$ cat src/rtl/ethernet_header_builder.sv
`default_nettype none
// ============================================================================
// Module   : ethernet_header_builder
// Purpose  : Builds the transmit frame from a header (dst MAC, src MAC,
//            EtherType) and a 64-bit AXI-Stream payload: 14 header bytes,
//            then the payload realigned by 6 lanes, no FCS. Frame byte i is
//            carried on lane i%8.
// Ports    : clk, clear (sync active-high reset)
//            hdr_valid/hdr_ready, dst_mac, src_mac, eth_type : header input
//            s_tdata/s_tkeep/s_tlast/s_tvalid/s_tready       : payload input
//            m_tdata/m_tkeep/m_tlast/m_tvalid/m_tready       : framed output
//            busy : high whenever the FSM is not in IDLE
// Config   : `define ETH_TX_PAD_EN to zero-pad short frames to
//            MIN_FRAME_BYTES (adds an output byte counter and a PAD state).
// Revision : 1.0 - initial release
// ============================================================================
module ethernet_header_builder #(
  parameter int DATA_W          = 64,
  parameter int MIN_FRAME_BYTES = 60
) (
  input  logic                clk,
  input  logic                clear,
  input  logic                hdr_valid,
  output logic                hdr_ready,
  input  logic [47:0]         dst_mac,
  input  logic [47:0]         src_mac,
  input  logic [15:0]         eth_type,
  input  logic [DATA_W-1:0]   s_tdata,
  input  logic [DATA_W/8-1:0] s_tkeep,
  input  logic                s_tlast,
  input  logic                s_tvalid,
  output logic                s_tready,
  output logic [DATA_W-1:0]   m_tdata,
  output logic [DATA_W/8-1:0] m_tkeep,
  output logic                m_tlast,
  output logic                m_tvalid,
  input  logic                m_tready,
  output logic                busy
);

  // The lane arithmetic below is written for a 64-bit bus only.
  if (DATA_W != 64) begin : g_bad_data_w
    $error("ethernet_header_builder: only DATA_W=64 is supported");
  end
  if (MIN_FRAME_BYTES < 16 || MIN_FRAME_BYTES > 64) begin : g_bad_min_frame
    $error("ethernet_header_builder: MIN_FRAME_BYTES must be 16..64");
  end

`ifdef ETH_TX_PAD_EN
  typedef enum logic [2:0] {
    S_IDLE = 3'd0, S_HDR0 = 3'd1, S_HDR1 = 3'd2,
    S_BODY = 3'd3, S_TAIL = 3'd4, S_PAD  = 3'd5
  } state_t;
  localparam logic [7:0] c_min = 8'(MIN_FRAME_BYTES);
`else
  typedef enum logic [2:0] {
    S_IDLE = 3'd0, S_HDR0 = 3'd1, S_HDR1 = 3'd2,
    S_BODY = 3'd3, S_TAIL = 3'd4
  } state_t;
`endif

  state_t        state_q, state_d;
  logic [31:0]   src_lo_q, src_lo_d;   // src_mac bytes 2-5, sent in beat 1
  logic [15:0]   type_q, type_d;
  logic [47:0]   hold_q, hold_d;       // payload lanes 2-7 of previous beat
  logic [3:0]    n_q, n_d;             // byte count of the last input beat
  logic [63:0]   m_tdata_q, tdata_d;
  logic [7:0]    m_tkeep_q, tkeep_d;
  logic          m_tlast_q, tlast_d;
  logic          m_tvalid_q, tvalid_d;
  logic          busy_q, busy_d;

  logic          w_adv;
  logic          w_hdr_hs;
  logic          w_s_hs;
  logic [63:0]   w_kmask;
  logic [63:0]   w_pdata;
  logic [3:0]    w_n;
  logic [63:0]   w_beat;
  logic          w_fin;
  logic [63:0]   w_fin_data;
  logic [3:0]    w_fin_bytes;

  function automatic logic [7:0] f_keep(input logic [3:0] nbytes);
    logic [8:0] m;
    m = (9'd1 << nbytes) - 9'd1;
    return m[7:0];
  endfunction

  assign w_adv     = !m_tvalid_q || m_tready;
  assign hdr_ready = (state_q == S_IDLE) && w_adv;
  assign s_tready  = ((state_q == S_HDR1) || (state_q == S_BODY)) && w_adv;
  assign w_hdr_hs  = hdr_valid && hdr_ready;
  assign w_s_hs    = s_tvalid && s_tready;

  // Zero the disabled payload lanes so they never leak onto the output.
  for (genvar i = 0; i < 8; i++) begin : g_keep_mask
    assign w_kmask[8*i +: 8] = {8{s_tkeep[i]}};
  end
  assign w_pdata = s_tdata & w_kmask;

  always_comb begin
    w_n = '0;
    for (int i = 0; i < 8; i++) begin
      w_n = w_n + {3'b000, s_tkeep[i]};
    end
  end

  // Beat 1 carries the rest of the header; later beats splice the held
  // lanes 2-7 with the new lanes 0-1.
  assign w_beat = (state_q == S_HDR1)
                ? {w_pdata[15:0], type_q[7:0], type_q[15:8],
                   src_lo_q[7:0], src_lo_q[15:8], src_lo_q[23:16], src_lo_q[31:24]}
                : {w_pdata[15:0], hold_q};

`ifdef ETH_TX_PAD_EN
  logic [6:0] cnt_q, cnt_d;            // frame bytes already loaded, saturating
  logic [7:0] w_rem;                   // bytes still needed to reach the minimum
  logic [7:0] w_total;
  logic       w_loaded;

  assign w_rem    = c_min - {1'b0, cnt_q};
  assign w_loaded = (((state_q == S_HDR1) || (state_q == S_BODY)) && w_s_hs) ||
                    (((state_q == S_TAIL) || (state_q == S_PAD)) && w_adv);

  always_comb begin
    cnt_d = cnt_q;
    if (w_hdr_hs) begin
      cnt_d = 7'd8;
    end else if (w_loaded) begin
      cnt_d = (cnt_q >= 7'd56) ? 7'd64 : cnt_q + 7'd8;
    end
  end
`endif

  always_comb begin
    state_d     = state_q;
    src_lo_d    = src_lo_q;
    type_d      = type_q;
    hold_d      = hold_q;
    n_d         = n_q;
    tdata_d     = m_tdata_q;
    tkeep_d     = m_tkeep_q;
    tlast_d     = m_tlast_q;
    tvalid_d    = m_tvalid_q && !m_tready;
    w_fin       = 1'b0;
    w_fin_data  = '0;
    w_fin_bytes = '0;
`ifdef ETH_TX_PAD_EN
    w_total     = '0;
`endif

    case (state_q)
      S_IDLE: begin
        if (w_hdr_hs) begin
          src_lo_d = src_mac[31:0];
          type_d   = eth_type;
          // Beat 0 goes straight to the output register for latency 1.
          tdata_d  = {src_mac[39:32], src_mac[47:40],
                      dst_mac[7:0], dst_mac[15:8], dst_mac[23:16],
                      dst_mac[31:24], dst_mac[39:32], dst_mac[47:40]};
          tkeep_d  = 8'hFF;
          tlast_d  = 1'b0;
          tvalid_d = 1'b1;
          state_d  = S_HDR0;
        end
      end
      S_HDR0: begin
        if (w_adv) begin
          state_d = S_HDR1;
        end
      end
      S_HDR1, S_BODY: begin
        if (w_s_hs) begin
          hold_d = w_pdata[63:16];
          if (s_tlast && (w_n <= 4'd2)) begin
            w_fin       = 1'b1;
            w_fin_data  = w_beat;
            w_fin_bytes = 4'd6 + w_n;
          end else begin
            tdata_d  = w_beat;
            tkeep_d  = 8'hFF;
            tlast_d  = 1'b0;
            tvalid_d = 1'b1;
            n_d      = w_n;
            state_d  = s_tlast ? S_TAIL : S_BODY;
          end
        end
      end
      S_TAIL: begin
        if (w_adv) begin
          w_fin       = 1'b1;
          w_fin_data  = {16'h0000, hold_q};
          w_fin_bytes = n_q - 4'd2;
        end
      end
`ifdef ETH_TX_PAD_EN
      S_PAD: begin
        if (w_adv) begin
          tdata_d  = '0;
          tvalid_d = 1'b1;
          if (w_rem <= 8'd8) begin
            tkeep_d = f_keep(w_rem[3:0]);
            tlast_d = 1'b1;
            state_d = S_IDLE;
          end else begin
            tkeep_d = 8'hFF;
            tlast_d = 1'b0;
          end
        end
      end
`endif
      default: state_d = S_IDLE;
    endcase

    // Final payload beat: normally ends the frame; with padding enabled a
    // short frame keeps going with zero bytes up to the minimum length.
    if (w_fin) begin
      tdata_d  = w_fin_data;
      tvalid_d = 1'b1;
`ifdef ETH_TX_PAD_EN
      w_total = {1'b0, cnt_q} + {4'b0000, w_fin_bytes};
      if (w_total >= c_min) begin
        tkeep_d = f_keep(w_fin_bytes);
        tlast_d = 1'b1;
        state_d = S_IDLE;
      end else if (w_rem <= 8'd8) begin
        tkeep_d = f_keep(w_rem[3:0]);
        tlast_d = 1'b1;
        state_d = S_IDLE;
      end else begin
        tkeep_d = 8'hFF;
        tlast_d = 1'b0;
        state_d = S_PAD;
      end
`else
      tkeep_d = f_keep(w_fin_bytes);
      tlast_d = 1'b1;
      state_d = S_IDLE;
`endif
    end

    busy_d = (state_d != S_IDLE);
  end

  always_ff @(posedge clk) begin
    if (clear) begin
      state_q    <= S_IDLE;
      src_lo_q   <= '0;
      type_q     <= '0;
      hold_q     <= '0;
      n_q        <= '0;
      m_tdata_q  <= '0;
      m_tkeep_q  <= '0;
      m_tlast_q  <= 1'b0;
      m_tvalid_q <= 1'b0;
      busy_q     <= 1'b0;
`ifdef ETH_TX_PAD_EN
      cnt_q      <= '0;
`endif
    end else begin
      state_q    <= state_d;
      src_lo_q   <= src_lo_d;
      type_q     <= type_d;
      hold_q     <= hold_d;
      n_q        <= n_d;
      m_tdata_q  <= tdata_d;
      m_tkeep_q  <= tkeep_d;
      m_tlast_q  <= tlast_d;
      m_tvalid_q <= tvalid_d;
      busy_q     <= busy_d;
`ifdef ETH_TX_PAD_EN
      cnt_q      <= cnt_d;
`endif
    end
  end

  assign m_tdata  = m_tdata_q;
  assign m_tkeep  = m_tkeep_q;
  assign m_tlast  = m_tlast_q;
  assign m_tvalid = m_tvalid_q;
  assign busy     = busy_q;

endmodule
`default_nettype wire

$ cat config.mk
export PLATFORM = ihp-sg13g2
export DESIGN_NAME = ethernet_header_builder
export DESIGN_NICKNAME = d
export VERILOG_FILES = /design/src/rtl/ethernet_header_builder.sv
export SDC_FILE = /design/constraint.sdc
export NUM_CORES = 1
export LEC_CHECK = 0
export BUFFER_PORTS_ARGS = -buffer_cell sg13g2_buf_2
export CAP_MARGIN = 15
export CORE_UTILIZATION = 25
export CTS_BUF_LIST = sg13g2_buf_8
export DETAILED_ROUTE_END_ITERATION = 12
export GPL_TIMING_DRIVEN = 0
export PLACE_DENSITY_LB_ADDON = 0.25
export SLEW_MARGIN = 30
export SYNTH_ARGS = -nofsm -noshare
export SYNTH_HDL_FRONTEND = slang
export SYNTH_SLANG_ARGS = --single-unit
$ cat constraint.sdc
create_clock -name clk -period 1.89 [get_ports clk]
set_clock_uncertainty 0.1 [all_clocks]
set_input_delay 0 -clock clk [delete_from_list [all_inputs] [get_ports clk]]
set_output_delay 0 -clock clk [all_outputs]
set_load 0.1 [all_outputs]
======== After elaboration in Yosys (flattened, before gate mapping) ========
Index checks and enable logic that the tools add are counted.
word-level totals
  input port bits ......................... 190
  output and inout bits ................... 77
  bits in registers ....................... 178
  logic and storage cells ................. 89
cells by class
  reductions and logical operators ........ 18
  mux-type cells .......................... 40
  shift-type cells ........................ 1
  $lt $le $gt $ge ......................... 1
  bitwise operators ....................... 2
  eq/ne operators ......................... 7
  add/sub/neg operators ................... 10
operators with widths
  kind                   count
  $mux W64               6
  $pmux W64 S2           2
  $mux W48               2
  $and A64 B64 Y64       1
  $mux W8                4
  $mux W3                6
  $add A4 B1 Y4          4
  $pmux W8 S2            1
  $mux W4                3
  $pmux W3 S4            1
  $mux W1                11
  $ne A3 B3 Y1 const B   3
  $pmux W4 S2            1
  $shl A1 B4 Y8 const A  1
  $sub A8 B1 Y8 const B  1
  $eq A3 B2 Y1 const B   2
  $logic_and A1 B1 Y1    6
  $pmux W1 S2            3
  $reduce_bool A3 Y1     2
  $add A3 B1 Y4          1
  $add A3 B4 Y4 const A  1
  $le A4 B2 Y1 const B   1
  $reduce_and A2 Y1      2
  $reduce_and A4 Y1      1
  11 further kinds       13

======== Longest topological paths before layout ========
Gate-level depths: netlist of the first run.
  depth after elaboration ................. 15
  gate-level depth with buffers ........... 14

======== Worst setup path before layout of the first run ========
No wires, ideal clock.
  path type ............................... register to register
  start ................................... register m_tvalid_q, in the netlist m_tvalid
  end ..................................... register src_lo_q[25]
  library setup time ...................... 0.126 ns
  path slack .............................. -0.771 ns
  cell stages (with the launch flop) ...... 10
  data arrival time ....................... 2.435 ns
  cell sequence ........................... dfrbpq_1 nor2b_1 buf_1 nor3_1 and2_1 buf_1 buf_1 buf_1 nand2_1 a21oi_1
between the ends
  longest elaborated chain between the ends .. 5
ends and longest elaborated chain
  what                                RTL line  text
  from (decl)                         70        logic m_tvalid_q, tvalid_d;
  from (signal assigned)              270       m_tvalid_q <= tvalid_d;
  $logic_not A1 Y1                    90        assign w_adv = !m_tvalid_q || m_tready;
  $logic_or A1 B1 Y1                  90
  $logic_and A1 B1 Y1                 91        assign hdr_ready = (state_q == S_IDLE) && w_adv;
  named net hdr_ready                 24        output logic hdr_ready,
  $logic_and A1 B1 Y1                 93        assign w_hdr_hs = hdr_valid && hdr_ready;
  $reduce_and A2 Y1 (no source line)  --
  to (signal assigned)                263       src_lo_q <= src_lo_d;
  to (decl)                           63        logic [31:0] src_lo_q, src_lo_d;
The timed path passes the listed nets, and every way through them passes these cells.
A chain may end at the register's enable or synchronous reset.

======== Worst setup path in the final report of the first run ========
  start ................................... input s_tkeep[4]
  end ..................................... register m_tkeep_q[6], in the netlist m_tkeep[6]
between the ends
  longest elaborated chain between the ends .. 12
  elaborated cells between the ends (all ways) .. 21
ends and longest elaborated chain
  what                           RTL line  text
  from (decl)                    29        input logic [DATA_W/8-1:0] s_tkeep,
  $add A4 B1 Y4 * (4 in series)  105       w_n = w_n + {3'b000, s_tkeep[i]};
  $le A4 B2 Y1                   176       if (s_tlast && (w_n <= 4'd2)) begin
  $logic_and A1 B1 Y1            176
  $mux W4                        176
  $mux W4                        174       if (w_s_hs) begin
  $pmux W4 S2                    153       case (state_q)
  $shl A1 B4 Y8                  86        m = (9'd1 << nbytes) - 9'd1;
  $sub A8 B1 Y8                  86
  $mux W8                        218       if (w_fin) begin
  to (signal assigned)           268       m_tkeep_q <= tkeep_d;
  to (decl)                      68        logic [7:0] m_tkeep_q, tkeep_d;
Mark *: on every way between the ends. The rest lies on a longest branch, timed or not.

==> reports/results.txt, run 1 <==
outcome: complete, but fails checks
failing checks: fanout limit
Netlist Area Pre-Place: 0.01778 mm2
top cell type's share of synthesized area: 49.04%
sequential share of the synthesized area: 49.04%
Yosys cell types: 30
first-pass GRT wire length: 93550 um
H-tree depth: 5
# rows: 70
PD cells: 433.6 mW/mm2
Synth Flop Type: dfrbpq_1
Area Growth Syn to Fin: 52.92%
Hold WC Path Type: primary input to register
Congestion Overflow GR: 0
Mean Syn Cell Area: 15.12 um2
maximum clock insertion buffer count: 3
Crit Path Max Fanout: 8
I/O pin cnt: 267
DRC viols: 0
pin count of the biggest net entering global routing: 17
total wire length: 67320 um
cell family contributing the most delay on the critical path: buffers and inverters
fill count: 4593
Slew headroom: 88.17%
TritonCTS clock tree: done
final hold slack: 0.06088 ns
pins over their fanout limit: 1
count of state elements after synthesis: 178
routed wire length per instance: 33.74 um
overall routing resource usage: 9.414%
Synth area leaders: dfrbpq_1 (49%), a21oi_1 (14%), nand2_1 (6.6%)
initial antenna violation count: 0
Hold Vio Cnt, Final: 0
Initial Utilization: 25.23%
n_diodes: 0
WP data arrival: 1.87 ns
Core ar.: 0.07049 mm2
Die Y: 301.7 um
Max-Cap Viols: 0
Mapped Cells: 1176
detailed-router iteration count before antenna repair: 5
die area: 0.09103 mm2
root buffer cell: buf_8
crit-path max cell delay: 0.38 ns
Post-Place Setup Slack: -0.9746 ns
critical path required time: 1.96 ns
final core occ: 38.58%
vias in the first global route: 11490
DR iter-0 viols: 762
Port-buffer cells: 261
Post-DP HPWL: 53620 um
Slowest-stage cell, CP: dlygate4sd3_1
Clock transition at path regs: 0.03 ns
vias: 11270
Slew @ Worst Pin: 0.2967 ns
share of cells above drive strength 1: 20.30%
Clock Latency Late Sink: 0.32 ns
worst-path cell chain: dlygate4sd3_1 -> buf_2 -> buf_1 -> buf_2 -> xor2_1 -> xnor2_1 -> xnor2_1 -> nor2b_1 -> and4_1 -> a221oi_1 -> a221oi_1
die span in x: 301.7 um
post-layout total power: 11.79 mW
antenna-violating nets left: 0
Leakage Power: 2863 nW
fin crit period: 1.803 ns
fin nets: 2173
VDD IR max: 14.15 mV
Avg Vias per Cell: 5.649
clk sinks: 178
Finish-stage setup viols: 0
Buf+Inv Stages, Crit Path: 4
fin crit share: 95.42%
Critical Path Start Type: primary input
Max Fclk: 0.5545 GHz
critical path class: primary input to register
Slew Viols, Final: 0
tap cells: 0
largest area contributor in the netlist: dfrbpq_1
final setup slack of the worst path: 0.08652 ns
routability cong.: 0.5465
synth warn: 1
clock buffer count from CTS: 49
CP Capture Type: register
==> metal layers <==
| metal | wire (um) | track usage [%] | up-vias |
|---|---|---|---|
| Metal5 | 30 | 0 | - |
| Metal2 | 33390 | 21.87 | 5224 |
| Metal3 | 31980 | 16.14 | 277 |
| Metal1 | - | - | 5765 |
| Metal4 | 1923 | 0.1404 | 4 |
==> layout make-up <==
cell class                 count  area, um2  share of cell area (%)
sequential                   178       8722                   32.07
buffer                       123       1198                   4.404
timing repair buffer         581       6777                   24.92
inverter                       6      32.66                  0.1201
clock inverter                14      76.20                  0.2802
tie                          178       1292                   4.750
clock buffer                  49       1156                   4.250
multi-input combinational    866       7942                   29.20
==> where the power goes <==
| part | switching, mW | total, mW | internal [mW] |
|---|---|---|---|
| Combinational | 1.97 | 2.93 | 0.954 |
| Clock | 1.22 | 3.14 | 1.92 |
| Sequential | 0.146 | 5.72 | 5.58 |
==> sequential cells by signal, summed over array words and instances (netlist names) <==
name	cells
busy	1
hold_q	48
m_tdata	64
m_tkeep	8
m_tlast	1
m_tvalid	1
n_q	4
src_lo_q	32
state_q	3
type_q	16
==> worst paths after layout <==
path                                    from            to  slack [ns]  depth (start not counted)
worst max-delay path              s_tkeep[4]    m_tkeep[6]        0.09                         11
worst min-delay path              s_tkeep[0]    state_q[1]        0.06                          6
worst max register to register    state_q[1]    m_tdata[2]        0.10                         11
worst min register to register  src_lo_q[25]  src_lo_q[25]        0.21                          2
==> synthesized netlist by cell type (4+ instances only) <==
library cell	n
a21oi_1	268
buf_8	9
buf_4	4
inv_1	6
nand2_1	162
a22oi_1	17
o21ai_1	127
nand2b_1	5
buf_1	96
nor3_1	8
and2_1	9
dfrbpq_1	178
nor2b_1	55
a221oi_1	54
xnor2_1	9
nand3_1	57
a21o_1	5
nor2_1	71
buf_2	16
==> cell families after synthesis <==
group,share of synthesized area [%]
AOI/OAI and AO/OA,25.95
and+or+nand+nor,17.33
DFF,49.04
buffers and inverters,6.438
xor gates and xnor gates,0.8979
muxes,0.3061
other,0.04081
==> what timing repair did <==
item,4_1_cts,5_1_grt
cloned,0,0
pin swaps,8,18
endpoints found under the hold margin,167,3
hold buffers,194,1
setup endpoints to repair,131,104
setup buffers,7,14
resized for setup,54,47
==> tightest hold or removal path, stage by stage <==
cell	delay [ns]
buf_8	0.06
o21ai_1	0.09
nand2_1	0.09
nor2_1	0.07
nor2_1	0.07
nor4_1	0.05
==> layout by cell type, fill, tap and decap left out, drive strengths merged, types with 3 or more instances in the layout <==
| cell type | netlist | layout |
|---|---|---|
| a21o | 5 | 5 |
| a21oi | 268 | 268 |
| a221oi | 54 | 54 |
| a22oi | 17 | 17 |
| and2 | 9 | 9 |
| buf | 125 | 558 |
| dfrbpq | 178 | 178 |
| dlygate4sd3 | 0 | 195 |
| inv | 6 | 20 |
| mux2 | 3 | 3 |
| nand2 | 163 | 163 |
| nand2b | 5 | 5 |
| nand3 | 57 | 57 |
| nor2 | 71 | 71 |
| nor2b | 55 | 55 |
| nor3 | 10 | 10 |
| nor4 | 3 | 3 |
| o21ai | 127 | 127 |
| tiehi | 1 | 178 |
| xnor2 | 9 | 9 |
==> per-stage QoR <==
step | setup TNS, ns | instance area (um2) | instances
finish | 0 | 27190 | 1995
floorplan | -0.07704 | 19110 | 1353
detailed placement | -52.01 | 22230 | 1718
CTS | 0 | 26880 | 1982
global placement | -6.575 | 21480 | 1614
global route | -0.002308 | 27190 | 1995
Power figures use the tool's default switching activity.
==> inputs of run 2 (changes only) <==
- clock period: 1.89 -> 2.1 ns (I/O delays scaled with it)
==> run 2 against run 1 <==
  * The run ends with hold timing, fanout limit unresolved
  * Worst setup slack worse by 0.0024 ns
  * Core utilization is 0.59 points lower
  * Flip-flop and latch count stayed put
  * Highest routed layer is now Metal4
  * First-iteration DRC count rose by 6.6%
==> reports/results.txt, run 2 (same netlist as run 1, synthesis figures left out) <==
outcome: complete, but fails checks
failing checks: hold timing, fanout limit
PD cells: 394.1 mW/mm2 (-9.1%)
maximum clock insertion buffer count: 3 (unchanged)
final core occ: 37.98% (-0.59 points)
Avg Vias per Cell: 5.663 (+0.25%)
die span in x: 301.7 um (unchanged)
overall routing resource usage: 9.534% (+0.12 points)
n_diodes: 0 (unchanged)
share of cells above drive strength 1: 19.23% (-1.1 points)
Slowest-stage cell, CP: dfrbpq_1
commonest non-fill, non-tap cells in the layout: buf_2 (300), a21oi_1 (268), dlygate4sd3_1 (193), tiehi (178), dfrbpq_1 (177)
detailed-router iteration count before antenna repair: 4 (-1)
Critical Path Start Type: register
most common cell after layout, fill and taps aside: buf_2
Buf+Inv Stages, Crit Path: 7 (+3)
Leakage Power: 2888 nW (+0.87%)
clk sinks: 178 (unchanged)
total wire length: 68060 um (+1.1%)
H-tree depth: 5 (unchanged)
Congestion Overflow GR: 0 (unchanged)
Crit Path Max Fanout: 8 (unchanged)
vias in the first global route: 11630 (+1.3%)
critical path class: register to register
routability cong.: 0.5299 (-3.0%)
WP data arrival: 2.11 ns (+0.24 ns)
I/O pin cnt: 267 (unchanged)
final setup slack of the worst path: 0.08414 ns (-0.002376 ns)
pins over their fanout limit: 1 (unchanged)
Clock transition at path regs: 0.03 ns (about the same)
Area Growth Syn to Fin: 50.57%
placement-stage cell area: 0.02221 mm2 (-0.11%)
Max Fclk: 0.4961 GHz
vias: 11220 (-0.45%)
worst-path cell chain: buf_2 -> nor2b_2 -> buf_4 -> buf_8 -> nor2b_2 -> nand3_1 -> nor3_2 -> buf_8 -> buf_4 -> buf_8 -> buf_2 -> a221oi_1 -> a21oi_1
pin count of the biggest net entering global routing: 17 (unchanged)
CP Capture Type: register
Initial Utilization: 25.23% (unchanged)
Hold Vio Cnt, Final: 3 (+3)
# rows: 70 (unchanged)
root buffer cell: buf_8
Slew headroom: 87.30% (-0.87 points)
Port-buffer cells: 261 (unchanged)
Max-Cap Viols: 0 (unchanged)
Die Y: 301.7 um (unchanged)
first-pass GRT wire length: 94700 um (+1.2%)
routed wire length per instance: 34.36 um (+1.8%)
Clock Latency Late Sink: 0.32 ns (about the same)
die area: 0.09103 mm2 (unchanged)
fin crit share: 95.99%
VDD IR max: 15.25 mV (+7.8%)
critical path required time: 2.19 ns (+0.23 ns)
cell area after layout: 0.02678 mm2 (-1.5%)
DRC viols: 0 (unchanged)
fin nets: 2159 (-0.64%)
antenna-violating nets left: 0 (unchanged)
fin crit period: 2.016 ns
tap cells: 0 (unchanged)
max reg flops: 64 (unchanged)
initial antenna violation count: 0 (unchanged)
final hold slack: -0.003998 ns (-0.06488 ns)
Post-Place Setup Slack: -0.7764 ns (+0.1982 ns)
Post-DP HPWL: 54010 um (+0.72%)
cell family contributing the most delay on the critical path: buffers and inverters
Slew Viols, Final: 0 (unchanged)
crit-path max cell delay: 0.17 ns (-0.21 ns)
DR iter-0 viols: 812 (+6.6%)
post-layout total power: 10.55 mW (-11%)
cell mode on critical path: buf_8
clock buffer count from CTS: 49 (unchanged)
Hold WC Path Type: primary input to register
Slew @ Worst Pin: 0.3185 ns (+0.02176 ns)
TritonCTS clock tree: done
Core ar.: 0.07049 mm2 (unchanged)
Finish-stage setup viols: 0 (unchanged)
## run 2: stage by stage
stage | hold WS [ns] | cells | TNS [ns]
floorplan | 0.005757 | 1353 | 0
global placement | 0.07291 | 1614 | 0
detailed placement | 0.07469 | 1719 | -29.71
CTS | 0.006838 | 1978 | 0
global route | 0.001132 | 1981 | -0.02818
finish | -0.003998 | 1981 | 0
## run 2: repair_timing
item,4_1_cts,5_1_grt
cloned,0,0
gates resized for setup,22,27
hold buffers,192,1
pin swaps,4,6
setup buffers,4,2
hold endpoints to repair,166,1
setup endpoints to repair,104,81
## run 2: cell type report
class	count	area, um2
Buffer	125	1132
Tie cell	178	1292
Sequential cell	178	8722
Fill cell	4561	43710
Inverter	6	32.66
Clock inverter	14	76.20
Multi-Input combinational cell	866	7929
Clock buffer	49	1156
Timing Repair Buffer	565	6436
## run 2: final timing paths
kind	startpoint	to	slack (ns)	cells past startpoint
worst min-delay path	s_tkeep[6]	hold_q[34]	-0.004	5
worst max-delay path	state_q[1]	m_tdata[25]	0.08	13
worst min register to register	src_lo_q[21]	src_lo_q[21]	0.21	2
worst max register to register	state_q[1]	m_tdata[25]	0.08	13
## run 2: where the power goes
group / internal (mW) / switching [mW] / total [mW]
combinational: 0.803 / 1.78 / 2.58
clock: 1.73 / 1.09 / 2.82
sequential: 5.02 / 0.131 / 5.15
total: 7.55 / 3.00 / 10.6
## run 2: per-layer routing
metal | GRT usage [%] | routed length, um
Metal2 | 22.03 | 33760
Metal4 | 0.2199 | 2029
Metal3 | 16.38 | 32270
Metal5 | 0 | 0
## run 2: tightest hold or removal path, delay by kind of cell
family | cells | cell delay [ns]
AO/OA/AOI/OAI | 1 | 0.05
buffers and inverters | 3 | 0.27
AND/OR/NAND/NOR | 1 | 0.05
==> inputs of run 3 (changes only) <==
- CORE_ASPECT_RATIO: default -> 1.2
- CORE_UTILIZATION: 25 -> 45
==> run 3 against run 2 <==
  * The run ends with fanout limit unresolved
  * Flip-flop and latch count unchanged
  * Via count rose by 5.7%
  * Total power down 0.83%
  * Sequential power about the same
  * Register-to-register slack improved by 0.03 ns
  * Critical path depth increased by 5
  * Non-clock buffer count down 1
  * Largest cell class unchanged
  * Design area hardly changed
  * Clock power about the same
  * Critical path type is now primary input to register
  * Count of clock-buffer cells in the layout did not move
==> reports/results.txt, run 3 (same netlist as run 1, synthesis figures left out) <==
outcome: complete, but fails checks
failing checks: fanout limit
routability cong.: 0.5844 (+10%)
final setup slack of the worst path: 0.06823 ns (-0.01591 ns)
first-pass GRT wire length: 89220 um (-5.8%)
Critical Path Start: s_tkeep[5]
fin nets: 2158 (-0.046%)
Initial Utilization: 45.61% (+20 points)
Congestion Overflow GR: 0 (unchanged)
root buffer cell: buf_8
fin crit share: 96.75% (+0.76 points)
reg-to-reg critical path startpoint: state_q[1]
worst-path cell chain: buf_2 -> buf_2 -> buf_4 -> and3_1 -> o21ai_1 -> nand4_1 -> buf_4 -> buf_1 -> nand3_1 -> and4_1 -> buf_4 -> nor3_2 -> buf_8 -> buf_4 -> buf_8 -> buf_2 -> o21ai_1 -> a21oi_1
maximum clock insertion buffer count: 3 (unchanged)
Hold Path Depth: 5 (unchanged)
Metal2 Usage GRT: 36.30% (+14 points)
Hold Vio Cnt, Final: 0 (-3)
I/O pin cnt: 267 (unchanged)
detailed-router iteration count before antenna repair: 5 (+1)
Crit path depth: 18 (+5)
Crit Path Max Fanout: 8 (unchanged)
Leakage Power: 958.8 nW (-67%)
Area Growth Syn to Fin: 50.48% (about the same)
cell mode on critical path: buf_4
hold wc startpoint: s_tkeep[6]
die area: 0.05472 mm2 (-40%)
commonest non-fill, non-tap cells in the layout: buf_2 (296), a21oi_1 (268), dlygate4sd3_1 (193), buf_1 (178), tiehi (178)
clock buffer count from CTS: 49 (unchanged)
PD cells: 391.0 mW/mm2 (-0.77%)
Slew Viols, Final: 0 (unchanged)
pin count of the biggest net entering global routing: 17 (unchanged)
Metal4 Track Usage GR: 2.166% (+1.9 points)
placed cell count: 1717 (-0.12%)
crit-path max cell delay: 0.16 ns (about the same)
DR iter-0 viols: 971 (+20%)
initial antenna violation count: 0 (unchanged)
vias: 11860 (+5.7%)
Hold EP: hold_q[34]
cells on worst reg2reg path: 14 (+1)
max reg flops: 64 (unchanged)
Max-Cap Viols: 0 (unchanged)
Die Y: 252.8 um (-16%)
Max Fclk: 0.4922 GHz (-0.78%)
Slew @ Worst Pin: 0.2713 ns (-0.04715 ns)
most common cell after layout, fill and taps aside: buf_2
Core ar.: 0.03899 mm2 (-45%)
WP data arrival: 2.11 ns (about the same)
n_diodes: 0 (unchanged)
Slowest-stage cell, CP: buf_4
die span in x: 216.5 um (-28%)
tap cells: 0 (unchanged)
fill count: 1886 (-59%)
Port-buffer cells: 261 (unchanged)
critical path class: primary input to register
share of cells above drive strength 1: 18.93% (-0.30 points)
R2R setup slack: 0.11 ns (+0.03 ns)
TritonCTS clock tree: done
CP Capture Type: register
Hold WC Path Type: primary input to register
Register Area: 0.008722 mm2 (unchanged)
overall routing resource usage: 14.43% (+4.9 points)
antenna-violating nets left: 0 (unchanged)
# rows: 57 (-19%)
Buf+Inv Stages, Crit Path: 10 (+3)
total wire length: 60530 um (-11%)
pins over their fanout limit: 1 (unchanged)
r2r endpoint: m_tdata[19]
Critical Path Start Type: primary input
post-route insts no fill: 1981 (unchanged)
post-layout total power: 10.46 mW (-0.83%)
area of the multi-input gates: 0.007929 mm2 (unchanged)
Post-DP HPWL: 45150 um (-16%)
VDD IR max: 11.67 mV (-23%)
fin crit period: 2.032 ns (+0.01591 ns)
Clock transition at path regs: 0.03 ns (about the same)
Metal3 Use GR: 21.15% (+4.8 points)
clk sinks: 178 (unchanged)
critical path required time: 2.18 ns (about the same)
Clock Latency Late Sink: 0.31 ns (about the same)
busiest grt layer: Metal2
DRC viols: 0 (unchanged)
Avg Vias per Cell: 5.988 (+5.7%)
Post-Place Setup Slack: -0.6712 ns (+0.1052 ns)
Finish-stage setup viols: 0 (unchanged)
cell family contributing the most delay on the critical path: buffers and inverters
routed wire length per instance: 30.56 um (-11%)
vias in the first global route: 11810 (+1.5%)
Slew headroom: 89.18% (+1.9 points)
H-tree depth: 5 (unchanged)
[run 3: how the worst max path moves through the flow]
| stage | end | slack, ns |
|---|---|---|
| 2_1_floorplan | src_lo_q[25] | 0.09 |
| 3_3_place_gp | m_tdata[11] | 0.07 |
| 3_5_place_dp | m_tdata[22] | -0.67 |
| 4_1_cts | m_tdata[22] | 0.02 |
| 5_1_grt | m_tdata[57] | -0.003 |
| 6_report | m_tdata[33] | 0.07 |
[run 3: final cells by class]
| class | count | share of cell area [%] |
|---|---|---|
| Sequential cell | 178 | 32.59 |
| Inverter | 6 | 0.1220 |
| Buffer | 125 | 4.265 |
| Multi-Input combinational cell | 866 | 29.63 |
| Timing Repair Buffer | 564 | 23.94 |
| Clock buffer | 49 | 4.319 |
| Clock inverter | 15 | 0.3051 |
| Tie cell | 178 | 4.827 |
[run 3: tightest hold or removal path: cells and delay by family]
family	cells	cell delay, ns
AO/OA/AOI/OAI	1	0.05
AND/OR/NAND/NOR	1	0.06
buffers and inverters	3	0.30
[run 3: layer usage]
| layer | vias up | wire length [um] |
|---|---|---|
| Metal1 | 5719 | - |
| Metal3 | 631 | 25320 |
| Metal5 | - | 67 |
| Metal4 | 13 | 5680 |
| Metal2 | 5499 | 29460 |
[run 3: per-stage QoR]
step                      hold WS, ns  utilization [%]  setup TNS [ns]  area (um2)
final                         0.03951            68.64               0       26760
after global routing          0.03860            68.64       -0.004730       26760
after CTS                     0.01863            68.34               0       26640
after detailed placement      0.07395            56.92          -22.90       22190
after global placement        0.07086            55.00               0       21440
after floorplan              0.005757                -               0       19080
[run 3: report_power, final]
group          internal, mW  switching (mW)  total (mW)
clock network          1.73            1.05        2.79
registers              5.02           0.130        5.15
logic                 0.799            1.73        2.53
[run 3: timing repair]
action,CTS,global route
pin swaps,2,2
endpoints found under the setup margin,48,66
hold buffers,193,0
resized for setup,17,25
hold endpoints to repair,165,0
cloned,0,0
setup buffers,2,3
